`src/rtl/console_cmd_scheduler_if.sv`:
```
// console_cmd_scheduler_if
// Groups the two requester handshakes and the console command port of the
// command scheduler.
//   kb_* / it_*       : keypad and interpreter requesters (valid/ready, op, symbol)
//   symbol_to_insert  : symbol of the last issued insert
//   insert/delete/move_cursor : one-cycle command pulses to the console
//   cursor_dir        : 1 = right, 0 = left
//   available         : console idle and ready
//   please_wait       : scheduler busy (queue non-empty or command in flight)
//   fifo_count        : current queue occupancy
//   ack_timeout_err   : sticky console acknowledge timeout flag
// Modports: slave = scheduler side, master = requester/console side.
interface console_cmd_scheduler_if #(
  parameter int unsigned SYM_W      = 4,
  parameter int unsigned FIFO_DEPTH = 4
);
  localparam int unsigned CW = $clog2(FIFO_DEPTH) + 1;

  logic             kb_valid;
  logic [1:0]       kb_op;
  logic [SYM_W-1:0] kb_symbol;
  logic             kb_ready;
  logic             it_valid;
  logic [1:0]       it_op;
  logic [SYM_W-1:0] it_symbol;
  logic             it_ready;
  logic [SYM_W-1:0] symbol_to_insert;
  logic             insert;
  logic             delete;
  logic             move_cursor;
  logic             cursor_dir;
  logic             available;
  logic             please_wait;
  logic [CW-1:0]    fifo_count;
  logic             ack_timeout_err;

  modport slave (
    input  kb_valid, kb_op, kb_symbol, it_valid, it_op, it_symbol, available,
    output kb_ready, it_ready, symbol_to_insert, insert, delete, move_cursor,
           cursor_dir, please_wait, fifo_count, ack_timeout_err
  );

  modport master (
    output kb_valid, kb_op, kb_symbol, it_valid, it_op, it_symbol, available,
    input  kb_ready, it_ready, symbol_to_insert, insert, delete, move_cursor,
           cursor_dir, please_wait, fifo_count, ack_timeout_err
  );
endinterface

```
`src/rtl/console_cmd_scheduler.sv`:
```
// console_cmd_scheduler
// Round-robin arbitrates keypad and interpreter edit requests into a small
// FIFO and issues them one at a time to the console as single-cycle
// insert/delete/move_cursor pulses, waiting for the console's `available`
// handshake to drop and recover between commands.
// Ports:
//   working_clock : sole clock, rising edge
//   resetn        : asynchronous active-low reset
//   bus           : console_cmd_scheduler_if.slave (requesters + console port)
module console_cmd_scheduler #(
  parameter int unsigned FIFO_DEPTH  = 4,
  parameter int unsigned SYM_W       = 4,
  parameter int unsigned ACK_TIMEOUT = 8
) (
  input logic                    working_clock,
  input logic                    resetn,
  console_cmd_scheduler_if.slave bus
);
  localparam int unsigned AW = $clog2(FIFO_DEPTH);
  localparam int unsigned CW = AW + 1;
  localparam int unsigned TW = $clog2(ACK_TIMEOUT) + 1;
  localparam int unsigned EW = SYM_W + 2;

  localparam logic [CW-1:0] CountFull = CW'(FIFO_DEPTH);
  localparam logic [TW-1:0] TimerLast = TW'(ACK_TIMEOUT - 1);

  localparam logic [1:0] StIdle     = 2'd0;
  localparam logic [1:0] StIssue    = 2'd1;
  localparam logic [1:0] StWaitBusy = 2'd2;
  localparam logic [1:0] StWaitDone = 2'd3;

  logic [EW-1:0]    r_mem [FIFO_DEPTH];
  logic [AW-1:0]    r_wr_ptr, r_rd_ptr;
  logic [CW-1:0]    r_count;
  logic [1:0]       r_state;
  logic [TW-1:0]    r_timer;
  logic             r_last_grant;  // 1 = interpreter won the last push
  logic             r_insert, r_delete, r_move, r_dir, r_err;
  logic [SYM_W-1:0] r_sym;

  logic             w_full, w_kb_grant, w_it_grant, w_push, w_pop;
  logic [EW-1:0]    w_push_data, w_head;
  logic [1:0]       w_head_op;
  logic [1:0]       w_state_d;
  logic [TW-1:0]    w_timer_d;
  logic             w_err_d;

  // Ready depends on registered occupancy and last grant, plus requester valids.
  assign w_full      = (r_count == CountFull);
  assign w_kb_grant  = !w_full && bus.kb_valid && (!bus.it_valid || r_last_grant);
  assign w_it_grant  = !w_full && bus.it_valid && (!bus.kb_valid || !r_last_grant);
  assign w_push      = w_kb_grant || w_it_grant;
  assign w_push_data = w_kb_grant ? {bus.kb_op, bus.kb_symbol} : {bus.it_op, bus.it_symbol};
  assign w_pop       = (r_state == StIdle) && (r_count != '0) && bus.available;
  assign w_head      = r_mem[r_rd_ptr];
  assign w_head_op   = w_head[EW-1:SYM_W];

  always_comb begin
    w_state_d = r_state;
    w_timer_d = r_timer;
    w_err_d   = r_err;
    case (r_state)
      StIdle: if (w_pop) w_state_d = StIssue;
      StIssue: begin
        w_state_d = StWaitBusy;
        w_timer_d = '0;
      end
      StWaitBusy: begin
        if (!bus.available) begin
          w_state_d = StWaitDone;
        end else if (r_timer == TimerLast) begin
          // Console never acknowledged: flag it and treat the command as done.
          w_err_d   = 1'b1;
          w_state_d = StIdle;
        end else begin
          w_timer_d = r_timer + 1'b1;
        end
      end
      StWaitDone: if (bus.available) w_state_d = StIdle;
      default: w_state_d = StIdle;
    endcase
  end

  // Storage needs no reset: only entries between the pointers are ever read.
  always_ff @(posedge working_clock) begin
    if (w_push) r_mem[r_wr_ptr] <= w_push_data;
  end

  always_ff @(posedge working_clock or negedge resetn) begin
    if (!resetn) begin
      r_wr_ptr     <= '0;
      r_rd_ptr     <= '0;
      r_count      <= '0;
      r_state      <= StIdle;
      r_timer      <= '0;
      r_last_grant <= 1'b1;
      r_insert     <= 1'b0;
      r_delete     <= 1'b0;
      r_move       <= 1'b0;
      r_dir        <= 1'b0;
      r_err        <= 1'b0;
      r_sym        <= '0;
    end else begin
      r_state <= w_state_d;
      r_timer <= w_timer_d;
      r_err   <= w_err_d;
      if (w_push) begin
        r_wr_ptr     <= r_wr_ptr + 1'b1;
        r_last_grant <= w_it_grant;
      end
      if (w_pop) r_rd_ptr <= r_rd_ptr + 1'b1;
      case ({w_push, w_pop})
        2'b10:   r_count <= r_count + 1'b1;
        2'b01:   r_count <= r_count - 1'b1;
        default: r_count <= r_count;
      endcase
      // Pulses are only set on the pop edge, so they live for the ISSUE cycle.
      r_insert <= w_pop && (w_head_op == 2'b00);
      r_delete <= w_pop && (w_head_op == 2'b01);
      r_move   <= w_pop && w_head_op[1];
      if (w_pop && (w_head_op == 2'b00)) r_sym <= w_head[SYM_W-1:0];
      if (w_pop && w_head_op[1]) r_dir <= w_head_op[0];
    end
  end

  assign bus.kb_ready         = w_kb_grant;
  assign bus.it_ready         = w_it_grant;
  assign bus.symbol_to_insert = r_sym;
  assign bus.insert           = r_insert;
  assign bus.delete           = r_delete;
  assign bus.move_cursor      = r_move;
  assign bus.cursor_dir       = r_dir;
  assign bus.please_wait      = (r_count != '0) || (r_state != StIdle);
  assign bus.fifo_count       = r_count;
  assign bus.ack_timeout_err  = r_err;
endmodule

```
`src/flat_wrapper.sv`:
```
// flat-port wrapper written by rule: the top's interface ports become plain ports
module console_cmd_scheduler_flat 
#(
  parameter int unsigned FIFO_DEPTH  = 4,
  parameter int unsigned SYM_W       = 4,
  parameter int unsigned ACK_TIMEOUT = 8
)
  (working_clock, resetn, bus_kb_valid, bus_kb_op, bus_kb_symbol, bus_it_valid, bus_it_op, bus_it_symbol, bus_available, bus_kb_ready, bus_it_ready, bus_symbol_to_insert, bus_insert, bus_delete, bus_move_cursor, bus_cursor_dir, bus_please_wait, bus_fifo_count, bus_ack_timeout_err);
  console_cmd_scheduler_if #(.SYM_W(SYM_W), .FIFO_DEPTH(FIFO_DEPTH)) bus_i ();
  input logic working_clock;
  input logic resetn;
  input wire logic [$bits(bus_i.kb_valid)-1:0] bus_kb_valid;
  input wire logic [$bits(bus_i.kb_op)-1:0] bus_kb_op;
  input wire logic [$bits(bus_i.kb_symbol)-1:0] bus_kb_symbol;
  input wire logic [$bits(bus_i.it_valid)-1:0] bus_it_valid;
  input wire logic [$bits(bus_i.it_op)-1:0] bus_it_op;
  input wire logic [$bits(bus_i.it_symbol)-1:0] bus_it_symbol;
  input wire logic [$bits(bus_i.available)-1:0] bus_available;
  output wire logic [$bits(bus_i.kb_ready)-1:0] bus_kb_ready;
  output wire logic [$bits(bus_i.it_ready)-1:0] bus_it_ready;
  output wire logic [$bits(bus_i.symbol_to_insert)-1:0] bus_symbol_to_insert;
  output wire logic [$bits(bus_i.insert)-1:0] bus_insert;
  output wire logic [$bits(bus_i.delete)-1:0] bus_delete;
  output wire logic [$bits(bus_i.move_cursor)-1:0] bus_move_cursor;
  output wire logic [$bits(bus_i.cursor_dir)-1:0] bus_cursor_dir;
  output wire logic [$bits(bus_i.please_wait)-1:0] bus_please_wait;
  output wire logic [$bits(bus_i.fifo_count)-1:0] bus_fifo_count;
  output wire logic [$bits(bus_i.ack_timeout_err)-1:0] bus_ack_timeout_err;
  assign bus_i.kb_valid = bus_kb_valid;
  assign bus_i.kb_op = bus_kb_op;
  assign bus_i.kb_symbol = bus_kb_symbol;
  assign bus_i.it_valid = bus_it_valid;
  assign bus_i.it_op = bus_it_op;
  assign bus_i.it_symbol = bus_it_symbol;
  assign bus_i.available = bus_available;
  assign bus_kb_ready = bus_i.kb_ready;
  assign bus_it_ready = bus_i.it_ready;
  assign bus_symbol_to_insert = bus_i.symbol_to_insert;
  assign bus_insert = bus_i.insert;
  assign bus_delete = bus_i.delete;
  assign bus_move_cursor = bus_i.move_cursor;
  assign bus_cursor_dir = bus_i.cursor_dir;
  assign bus_please_wait = bus_i.please_wait;
  assign bus_fifo_count = bus_i.fifo_count;
  assign bus_ack_timeout_err = bus_i.ack_timeout_err;
  console_cmd_scheduler #(.FIFO_DEPTH(FIFO_DEPTH), .SYM_W(SYM_W), .ACK_TIMEOUT(ACK_TIMEOUT)) u_core (.working_clock(working_clock), .resetn(resetn), .bus(bus_i));
endmodule
```
`config.mk`:
```
export PLATFORM = asap7
export DESIGN_NAME = console_cmd_scheduler_flat
export DESIGN_NICKNAME = d
export VERILOG_FILES = /design/src/rtl/console_cmd_scheduler_if.sv /design/src/rtl/console_cmd_scheduler.sv /design/src/flat_wrapper.sv
export SDC_FILE = /design/constraint.sdc
export NUM_CORES = 1
export LEC_CHECK = 0
export ABC_AREA = 0
export CAP_MARGIN = 20
export CORE_MARGIN = 0.75
export CORE_UTILIZATION = 30
export CORNER = BC
export CTS_CLUSTER_DIAMETER = 15
export DETAILED_ROUTE_END_ITERATION = 16
export DONT_BUFFER_PORTS = 1
export GPL_TIMING_DRIVEN = 0
export PLACE_DENSITY = 0.49
export SLEW_MARGIN = 20
export SYNTH_ARGS = -nofsm -noshare
export SYNTH_HDL_FRONTEND = slang
export SYNTH_SLANG_ARGS = --single-unit
```
`constraint.sdc`:
```
# times in ps, capacitances in fF
create_clock -name working_clock -period 210 [get_ports working_clock]
set_clock_uncertainty 10 [all_clocks]
set_input_delay 42 -clock working_clock [delete_from_list [all_inputs] [get_ports working_clock]]
set_output_delay 42 -clock working_clock [all_outputs]
set_load 5 [all_outputs]
```
==> results.toml <==
[status]
status = "finished, violations left"
failed_checks = "setup timing"

[logic_synthesis]
async_flop_share_pct = 48.9
synthesis.area_sq_um = 33.5
ys_seq_area_share_pct = 47.0
synth_ff_type = "DFFHQNx1"
synthCells = 247
synth_top_cell_area_share_pct = 26.0
yosys-top-cells-area = "DFFASRHQNx1 (26%), DFFHQNx1 (21%), OA21x2 (11%)"
yosysTopAreaCell = "DFFASRHQNx1"
ys.warnings.count = 1
yosysUniqueCellTypes = 30
ys_ff_latch = 47
postSynthAreaPerCell_sq_um = 0.136

[placed_design]
hpwl_um = 424
dp_cells = 345
gp_congestion = 0.515
io_buffers = 0

[floorplanning]
dieArea_sq_um = 146
start_util_pct = 31.0
core_sq_um = 108
io-pin-count = 32
rows = 38
die_y_um = 12.1
fp.dieW_um = 12.1

[routing]
viasPerCell = 5.89
drtIter0Drc = 43
drc = 0
dr.pass1.iters = 2
vias = 2174
post_drt_wl_per_cell_um = 1.59
ant_nets = 0
drt-total-wl_um = 588

[global_route]
grt_max_degree = 24
overflow = 0
grt_pass1_wl_um = 961
grt_pass1_vias = 1992
grt_use_total_pct = 5.03

[power]
p_clk_share_pct = 8.7
pwr-share-seq_pct = 37.5
comb_power_share_pct = 53.8
p_leak_nw = 20.7
p_per_area_nw_per_um2 = 49400
netSwitchingPower_mw = 0.744
swShare_pct = 38.5
p_int_mw = 1.19
ir_worst_vdd_mv = 6.97

[critical_path]
worstPathMaxFanout = 7
required_ps = 158
end_kind = "output port"
worstPathArrival_ps = 168
critPathLaunchType = "flip-flop"
worstSetupPathType = "reg -> out"

[sta]
period_minus_slack_ps = 220
fin_setup_tns_ps = -16.3
slew_violations = 0
fin_crit_sh_pct = 105
worstMarginPinSlew_ps = 80.7
clock.fmax_mhz = 4550
finalWorstSetupSlack_ps = -9.66
hold_viol = 0
grt_setup_unrepaired = "yes"
setup_viol = 2
slew_headroom_pct = 74.8

[finish]
layout_common_cells = "NAND2x1 (39), OA21x2 (36), INVx1 (35), DFFHQNx1 (24)"
nets = 309
layout_commonest_cell = "NAND2x1"
num_antenna_cells = 0
post_route_cells_drive_above_1_share_pct = 37.5
final_cells = 369
syn_to_final_growth_pct = 16.8
nFillCells = 548

[flow_run]
drv_cap = 0

[clock_tree]
cts_root_buffer = "BUFx2"
cts.sinks = 47
cts_tree = "done"
clkTransAtPathRegs_ps = 33
h-tree-depth = 2
cts_buffers = 5
clk_path_buf_depth = 2
clkLatencyLatePin_ps = 43

[worst_hold_path]
worstHoldPathType = "in -> async"
## repair_timing
item | CTS | global route
setup buffers | 11 | 1
resized for setup | 6 | 10
endpoints found under the setup margin | 31 | 22
hold buffers | 4 | 0
pin swaps | 3 | 1
hold endpoints to repair | 25 | 0
## layout make-up
type                    instances  area [sq um]  share of cell area (%)
plain buffers                   9          1.06                    2.72
inverters                      41          1.97                    5.03
well taps                      76          2.22                    5.67
clock buffers                   5         0.365                   0.932
clock inverters                 3         0.292                   0.746
flip-flops and latches         47          15.7                    40.2
multi-input cells             149          15.1                    38.7
tie cells                      23          1.01                    2.57
repair buffers                 16          1.34                    3.43
## registers in the layout, indices dropped and copies added, names as in the netlist, 2 cells and up
signal / count
u_core.r_wr_ptr: 2
u_core.r_rd_ptr: 2
u_core.r_timer: 4
u_core.r_state: 2
u_core.r_mem: 24
u_core.bus.symbol_to_insert: 4
u_core.bus.fifo_count: 3
## metal layers
| metal | GRT usage, % | routed length [um] |
|---|---|---|
| M7 | 0 | 0 |
| M6 | 0 | 0 |
| M5 | 1.69 | 18 |
| M4 | 1.30 | 28 |
| M3 | 9.10 | 261 |
| M2 | 12.6 | 280 |
## logic make-up (layout without fill, tap and decap cells)
kind of cell | count (synthesis) | count (layout) | synth area share, %
AO/OA/AOI/OAI | 68 | 68 | 21.3
other | 1 | 23 | 0.131
AND/OR/NAND/NOR | 74 | 74 | 20.2
buffers and inverters | 50 | 74 | 8.10
XOR/XNOR | 7 | 7 | 3.35
flip-flops | 47 | 47 | 47.0
## final timing paths
kind | from | to | slack, ps | depth (start not counted)
worst max-delay path | u_core.bus.fifo_count[0]$_DFFE_PN0P_ | bus_kb_ready | -10 | 5
worst min-delay path | resetn | u_core.r_wr_ptr[1]$_DFFE_PN0P_ | 5 | 2
worst max register to register | u_core.bus.fifo_count[1]$_DFFE_PN0P_ | u_core.bus.symbol_to_insert[3]$_DFFE_PN0P_ | 3 | 6
worst min register to register | u_core.r_mem[1][1]$_DFFE_PP_ | u_core.r_mem[1][1]$_DFFE_PP_ | 36 | 2
max in group asynchronous | resetn | u_core.r_last_grant$_DFFE_PN1P_ | 147 | 2
min in group working_clock | bus_available | u_core.r_state[0]$_DFFE_PN0P_ | 6 | 3
## synth_stat cells, types with 3 or more instances
cell type / n
DFFASRHQNx1: 23
DFFHQNx1: 24
XNOR2x2: 7
OA21x2: 36
NOR2x1: 3
INVx3: 3
AND3x1: 3
BUFx2: 5
OR3x1: 10
NAND2x1: 39
AO21x1: 12
OR4x1: 3
OA211x2: 13
AND2x2: 7
INVx1: 38
## critical path, cell delays in order (launching register included)
cell	delay [ps]
DFFASRHQNx1	52
NAND2x1	17
INVx1	8
AO221x1	22
BUFx6f	15
INVx6	9
## stage by stage
step / util [%] / setup slack (ps) / hold WS [ps] / power, mW / instance area, sq um
6_report: 36.2 / -9.66 / 5.42 / 1.93 / 39.1
5_1_grt: 36.2 / -17.4 / 3.26 / 2.01 / 39.1
4_1_cts: 35.9 / -8.77 / 4.70 / 1.92 / 38.8
3_5_place_dp: 33.9 / -16.5 / 9.08 / 1.68 / 36.7
3_3_place_gp: 33.9 / -15.0 / 9.54 / 1.67 / 36.7
2_1_floorplan: - / 1.62 / 6.21 / 1.60 / 34.5
## power by group through the flow
stage / clock, mW / combinational (mW) / sequential [mW]
6_report: 0.168 / 1.04 / 0.724
5_1_grt: 0.182 / 1.09 / 0.735
4_1_cts: 0.174 / 1.03 / 0.723
3_5_place_dp: 0 / 0.927 / 0.751
3_3_place_gp: 0 / 0.924 / 0.750
2_1_floorplan: 0 / 0.865 / 0.735
Power figures use the tool's default switching activity.
